===== src/rtl/sort_out_serializer.sv =====
// sort_out_serializer: buffers sorted 4-element groups in a small circular
// FIFO and emits them one element per accepted cycle (valid/ready output).
// Optional macro SORT_OUT_SERIALIZER_ORDER_CHECK_EN enables the sticky
// order_err detector for unsorted input groups.
module sort_out_serializer #(
    parameter int p_nbits = 8,
    parameter int p_depth = 2
) (
    input  logic                         clk,
    input  logic                         reset,
    input  logic                         in_val,
    input  logic [p_nbits-1:0]           in0,
    input  logic [p_nbits-1:0]           in1,
    input  logic [p_nbits-1:0]           in2,
    input  logic [p_nbits-1:0]           in3,
    output logic                         out_val,
    input  logic                         out_rdy,
    output logic [p_nbits-1:0]           out_msg,
    output logic [1:0]                   out_idx,
    output logic                         out_last,
    output logic [$clog2(p_depth):0]     count,
    output logic                         overflow,
    output logic                         order_err
);

    localparam int PW = (p_depth > 1) ? $clog2(p_depth) : 1;
    localparam int CW = $clog2(p_depth) + 1;

    logic [p_nbits-1:0] mem [p_depth][4];
    logic [PW-1:0]      wr_ptr;
    logic [PW-1:0]      rd_ptr;
    logic [CW-1:0]      cnt;
    logic [1:0]         idx;
    logic               ovf;
    logic               full;
    logic               pop;
    logic               push;
    logic               has_data;

    // Handshake decode: a completing pop frees a slot for a same-cycle push
    always_comb begin
        full     = (cnt == CW'(p_depth));
        has_data = (cnt != '0);
        pop      = has_data & out_rdy & (idx == 2'd3);
        push     = in_val & (~full | pop);
    end

    // Group storage, deliberately left unreset
    always_ff @(posedge clk) begin
        if (push) begin
            mem[wr_ptr][0] <= in0;
            mem[wr_ptr][1] <= in1;
            mem[wr_ptr][2] <= in2;
            mem[wr_ptr][3] <= in3;
        end
    end

    // Pointers, occupancy, element index and sticky overflow
    always_ff @(posedge clk or negedge reset) begin
        if (!reset) begin
            wr_ptr <= '0;
            rd_ptr <= '0;
            cnt    <= '0;
            idx    <= '0;
            ovf    <= 1'b0;
        end else begin
            if (push)
                wr_ptr <= wr_ptr + PW'(1);
            if (pop)
                rd_ptr <= rd_ptr + PW'(1);
            if (push & ~pop)
                cnt <= cnt + CW'(1);
            else if (pop & ~push)
                cnt <= cnt - CW'(1);
            if (has_data & out_rdy)
                idx <= idx + 2'd1;
            if (in_val & full & ~pop)
                ovf <= 1'b1;
        end
    end

    // Output presentation; all zeros while nothing is buffered
    always_comb begin
        out_val  = has_data;
        out_msg  = '0;
        out_idx  = '0;
        out_last = 1'b0;
        if (has_data) begin
            out_msg  = mem[rd_ptr][idx];
            out_idx  = idx;
            out_last = (idx == 2'd3);
        end
        count    = cnt;
        overflow = ovf;
    end

`ifdef SORT_OUT_SERIALIZER_ORDER_CHECK_EN
    logic unsorted;

    // Unsigned neighbour comparison of the incoming group
    always_comb begin
        unsorted = (in0 > in1) | (in1 > in2) | (in2 > in3);
    end

    // Sticky order error, also raised for groups dropped on overflow
    always_ff @(posedge clk or negedge reset) begin
        if (!reset)
            order_err <= 1'b0;
        else if (in_val & unsorted)
            order_err <= 1'b1;
    end
`else
    assign order_err = 1'b0;
`endif

endmodule


===== config.mk =====
export PLATFORM = ihp-sg13g2
export DESIGN_NAME = sort_out_serializer
export DESIGN_NICKNAME = d
export VERILOG_FILES = /design/src/rtl/sort_out_serializer.sv
export SDC_FILE = /design/constraint.sdc
export NUM_CORES = 1
export LEC_CHECK = 0
export ABC_CLOCK_PERIOD_IN_PS = 1420
export BUFFER_PORTS_ARGS = -buffer_cell sg13g2_buf_2
export CAP_MARGIN = 25
export CORE_UTILIZATION = 35
export CTS_CLUSTER_SIZE = 5
export DETAILED_ROUTE_END_ITERATION = 6
export HOLD_SLACK_MARGIN = 0.15
export SLEW_MARGIN = 20
export SYNTH_ARGS = -nofsm -noshare
export SYNTH_HDL_FRONTEND = slang
export SYNTH_SLANG_ARGS = --single-unit

===== constraint.sdc =====
create_clock -name clk -period 1.42 [get_ports clk]
set_clock_uncertainty 0.1 [all_clocks]
set_input_delay 0 -clock clk [delete_from_list [all_inputs] [get_ports clk]]
set_output_delay 0 -clock clk [all_outputs]
set_load 0.03 [all_outputs]

==> Yosys cells after proc, flatten, opt, wreduce, memory -nomap -nowiden <==
Memories as Yosys holds them, arrays and structs flattened.
Cells that the tools add are included.
{ "op_classes": {"mux": 10, "bitwise": 12, "add_sub_neg": 5, "n_eq_ne": 2, "order_cmp": 1, "n_reduce_logical": 2} }
{ "ops": {"columns": ["cell", "n"], "rows": [
  ["2-to-1 mux 8 bit", 3],
  ["binary-select mux 8 bit (select 2 bit)", 1],
  ["AND 1 bit", 7],
  ["2-to-1 mux 2 bit", 3],
  ["adder 2 x 1 -> 2 bit (second input constant)", 2],
  ["== test 2 bit (second input constant)", 2],
  ["nonzero test 2 bit", 2],
  ["greater-or-equal comparator 3 bit (second input constant)", 1],
  ["2-to-1 mux 1 bit", 3],
  ["inverter 1 bit", 3],
  ["inverter 2 -> 3 bit", 1],
  ["adder 1 bit (second input constant)", 2],
  ["subtractor 2 x 1 -> 2 bit (second input constant)", 1],
  ["OR 1 bit", 1]
]} }
{ "totals": {"in_bits": 36, "out_inout_bits": 16, "ramBits": 64, "memories": 1, "reg_bits": 7, "wordCells": 38} }
{ "memory_table": {"columns": ["name", "words", "word_bits", "read_ports", "rd_ports_with_merged_regs", "wr", "line_no", "rtl"], "rows": [
  ["mem", 2, 32, 1, 0, 1, "29", "logic [p_nbits-1:0] mem [p_depth][4];"]
]} }

==> Logic depth before layout (Yosys ltp) <==
{ "depth": {"ltp_word": 9, "ltp_mapped": 6, "depth_no_buf": 4} }

==> Least setup slack after synthesis <==
No wires, ideal clock.
{ "synth_timing": {"path_type": "register -> register", "from": "register cnt[1] (netlist: count[1])", "to": "memory mem[0][0] (netlist bit)", "required_ps": 1203, "stages_incl_launch_ff": 5, "path_slack_ps": 299, "arrival_ps": 904, "period_less_slack_ps": 1121, "n_path_buf": 1, "setup_time_ps": 117, "cell_sequence": "dfrbpq_1 -> nor2b_2 -> a21oi_2 -> buf_8 -> mux2_1"} }
{ "synth_via": {"elab_chain_len": 7, "word_cells_on_any_way": 9, "cone_classes": "1 x eq/ne; 2 x mux; 5 x bitwise; 1 x reduce/logical"} }
{ "synth_rtl": {"columns": ["item", "line_no", "rtl"], "rows": [
  ["start: declaration", "32", "logic [CW-1:0] cnt;"],
  ["start signal: assignment", "72", "cnt <= cnt + CW'(1);"],
  ["start signal: assignment", "74", "cnt <= cnt - CW'(1);"],
  ["nonzero test 2 bit", "43", "has_data = (cnt != '0);"],
  ["AND 1 bit (2 in series)", "44", "pop = has_data & out_rdy & (idx == 2'd3);"],
  ["OR 1 bit (*)", "45", "push = in_val & (~full | pop);"],
  ["AND 1 bit (*)", "45", null],
  ["2-to-1 mux 1 bit (*)", "50", "if (push) begin"],
  ["2-to-1 mux 1 bit (implied by the code) (*)", "54", "mem[wr_ptr][3] <= in3;"],
  ["end: declaration", "29", null]
]} }
Mark *: on every way between the ends. The rest lies on a longest branch, timed or not.

==> Final worst setup path <==
{ "layout_timing": {"from": "register rd_ptr", "to": "output out_msg[6]"} }
{ "layout_via": {"elab_chain_len": 5} }
{ "layout_rtl": {"columns": ["item", "line_no", "rtl"], "rows": [
  ["start: declaration", "31", "logic [PW-1:0] rd_ptr;"],
  ["start signal: assignment", "70", "rd_ptr <= rd_ptr + PW'(1);"],
  ["memory read (2 x 32 bit)", null, null],
  ["binary-select mux 8 bit (select 2 bit)", "89", "out_msg = mem[rd_ptr][idx];"],
  ["2-to-1 mux 8 bit (implied by the code) (2 in series)", "89", null],
  ["2-to-1 mux 8 bit", "88", "if (has_data) begin"],
  ["end: declaration", "18", "output logic [p_nbits-1:0] out_msg,"]
]} }
No other way between the ends. The select of a mux whose other input is x is not followed.

==> flow_summary.yaml <==
synthesis:
  synthCells: 243
  syn_area_per_cell_um2: 25.1
  yosys_warnings: 1
  ys_seq_area_frac: 0.570
  syn_area_um2: 6100
  synth-main-ff-cell: "dfrbpq_1"
  ys_ff_latch: 71
  synthDistinctLibCells: 26
cts:
  cts_root_buffer: "buf_4"
  clk_latency_ns: 0.33
  cts_num_sinks: 71
  cts_buffers: 17
  htreeDepth: 4
  clockBufferDepth: 2
  cts.clk_slew.worst_paths_ns: 0.03
  cts_tree: "built"
global_route:
  grt_pass1_wl_um: 17400
  first_global_vias: 2636
  antenna_found_initial: 0
  grtUsageTotal: 0.0563
  grt_overflow_total: 0
  grt_max_degree: 17
floorplanning:
  initial_core_util: 0.361
  io_pins: 52
  die_y_um: 167
  die_w_um: 167
  rows: 34
  num_tap_cells: 0
  die_area_um2: 27900
  coreArea_um2: 16900
sta:
  hold_slack_ns: 0.170
  fmax_mhz: 745
  hold_viol_final: 0
  rsz0062_at_grt: "yes"
  slew_viol_final: 0
  relSlewSlack: 0.905
  drv_fanout: 1
  finalCritPeriodShare: 0.945
  setup_violations: 0
  min_period_ns: 1.34
  setup-tns-final_ns: 0
  worst_pin_slew_ns: 0.239
place:
  portBuffers: 50
  place_congestion: 0.478
  dp_cells: 365
  dp_hpwl_um: 8460
worst_setup_path:
  cp_data_required_time_ns: 1.32
  path_buf_inv: 2
  critPathCaptureType: "output port"
  cp_top_family: "buffers and inverters"
  criticalPathCategory: "reg2out"
  cpMaxStageDelayCell: "mux4_1"
  start_kind: "flop"
  worstPathArrival_ns: 1.24
  slowest_delay_ns: 0.24
  crit_chain: "buf_1 > mux4_1 > nor2b_1 > nor4_2 > buf_2"
  crit_fanout: 5
drt:
  routed_via_density: 5.14
  num_vias: 2375
  detail-route-antenna-nets: 0
  totalWireLength_um: 11100
  route.detailed.drc: 0
  first_pass_iters: 4
  wl_per_cell_um: 24.1
  drt_iter0_drc: 101
worst_hold_path:
  hp-class: "in2reg"
power:
  powerDensity_nw_per_um2: 1060
  irDropWorstVdd_v: 0.0147
  power.leakage_nw: 585
status:
  violations: "max-fanout violations"
  status: "complete, but fails checks"
cells_and_area:
  syn_to_final_growth_pct: 42.3
  fin_cells: 462
  fin_nets: 491
  fin_util: 0.513
  final_common_cell: "mux2_1"
  diodes: 0
  final_cell_mix: "mux2_1 (95), dfrbpq_1 (70), dlygate4sd3_1 (69)"
  drive_above_1_share: 0.199
flow_run:
  maxCapViolCount: 0
through the flow:
stage / instance area (µm²) / worst slack, ns / power [mW]
after CTS: 8610 / 0.000232 / 9.11
after detailed placement: 6960 / 0.112 / 7.46
after global routing: 8680 / -0.0263 / 9.64
after global placement: 6960 / 0.113 / 7.41
final: 8680 / 0.0777 / 9.17
after floorplan: 6560 / 0.299 / 6.71
report_power, final:
| group | switching, mW | internal [mW] |
|---|---|---|
| Clock | 0.547 | 0.867 |
| Sequential | 0.370 | 4.08 |
| Combinational | 1.43 | 1.88 |
| Total | 2.34 | 6.82 |
metal layers:
| layer | vias up | track usage | wire length (µm) |
|---|---|---|---|
| Metal1 | 1300 | - | - |
| Metal2 | 1041 | 0.141 | 6150 |
| Metal3 | 28 | 0.0899 | 4820 |
| Metal4 | 6 | 0 | 140 |
| Metal5 | - | 0 | 22 |
Yosys cell counts, drive strengths merged (3+ instances only):
cell type / n / share of area
nand2b: 3 / 0.0045
dfrbpq: 71 / 0.57
nor2: 3 / 0.0042
buf: 14 / 0.039
and2: 6 / 0.0089
inv: 3 / 0.0027
nor2b: 6 / 0.0095
xnor2: 3 / 0.0071
mux2: 95 / 0.28
a21oi: 11 / 0.018
a22oi: 14 / 0.025
worst min-delay path: stages:
cell and delay [ns]:
dlygate4sd3_1 0.36, buf_2 0.09, nand3_1 0.05, xnor2_1 0.06
area by class of cell:
| type | count | area (µm²) |
|---|---|---|
| clock buffers | 17 | 392 |
| tie cells | 65 | 472 |
| repair buffers | 144 | 1880 |
| multi-input cells | 153 | 2390 |
| fillers | 920 | 8220 |
| inverters | 3 | 16.3 |
| flip-flops and latches | 71 | 3480 |
| clock inverters | 9 | 49.0 |
cells by family (layout without fill, tap and decap cells):
| group | after synthesis | count (layout) | share of synthesized area |
|---|---|---|---|
| other | 2 | 65 | 0.00238 |
| XOR/XNOR | 5 | 5 | 0.0119 |
| multiplexers | 96 | 96 | 0.289 |
| buffers and inverters | 17 | 173 | 0.0417 |
| flip-flops | 71 | 71 | 0.570 |
| AND/OR/NAND/NOR | 23 | 23 | 0.0342 |
| AO/OA/AOI/OAI | 29 | 29 | 0.0505 |
final timing paths:
check | from | end | slack, ns | cells after the start
min in group asynchronous | reset | rd_ptr$_DFFE_PN0P_ | 0.18 | 2
max reg2reg | idx[0]$_DFFE_PN0P_ | mem[0][11]$_DFFE_PP_ | 0.18 | 5
max in group asynchronous | reset | count[1]$_DFFE_PN0P_ | 1.02 | 2
min reg2reg | overflow$_DFFE_PN0P_ | overflow$_DFFE_PN0P_ | 0.18 | 1
max | rd_ptr$_DFFE_PN0P_ | out_msg[6] | 0.08 | 5
min | out_rdy | idx[1]$_DFFE_PN0P_ | 0.17 | 4
sequential cells by signal, summed over array words and instances, names as in the netlist:
register  cells
mem          64
count         2
idx           2
overflow      1
rd_ptr        1
wr_ptr        1
repair_timing:
item                                    in CTS  in global routing
gates resized for setup                     12                 13
endpoints found under the hold margin       78                  0
endpoints found under the setup margin       8                  8
pin swaps                                    0                  2
setup buffers                                2                  0
hold buffers                                69                  0
(Power assumes the default switching activity.)
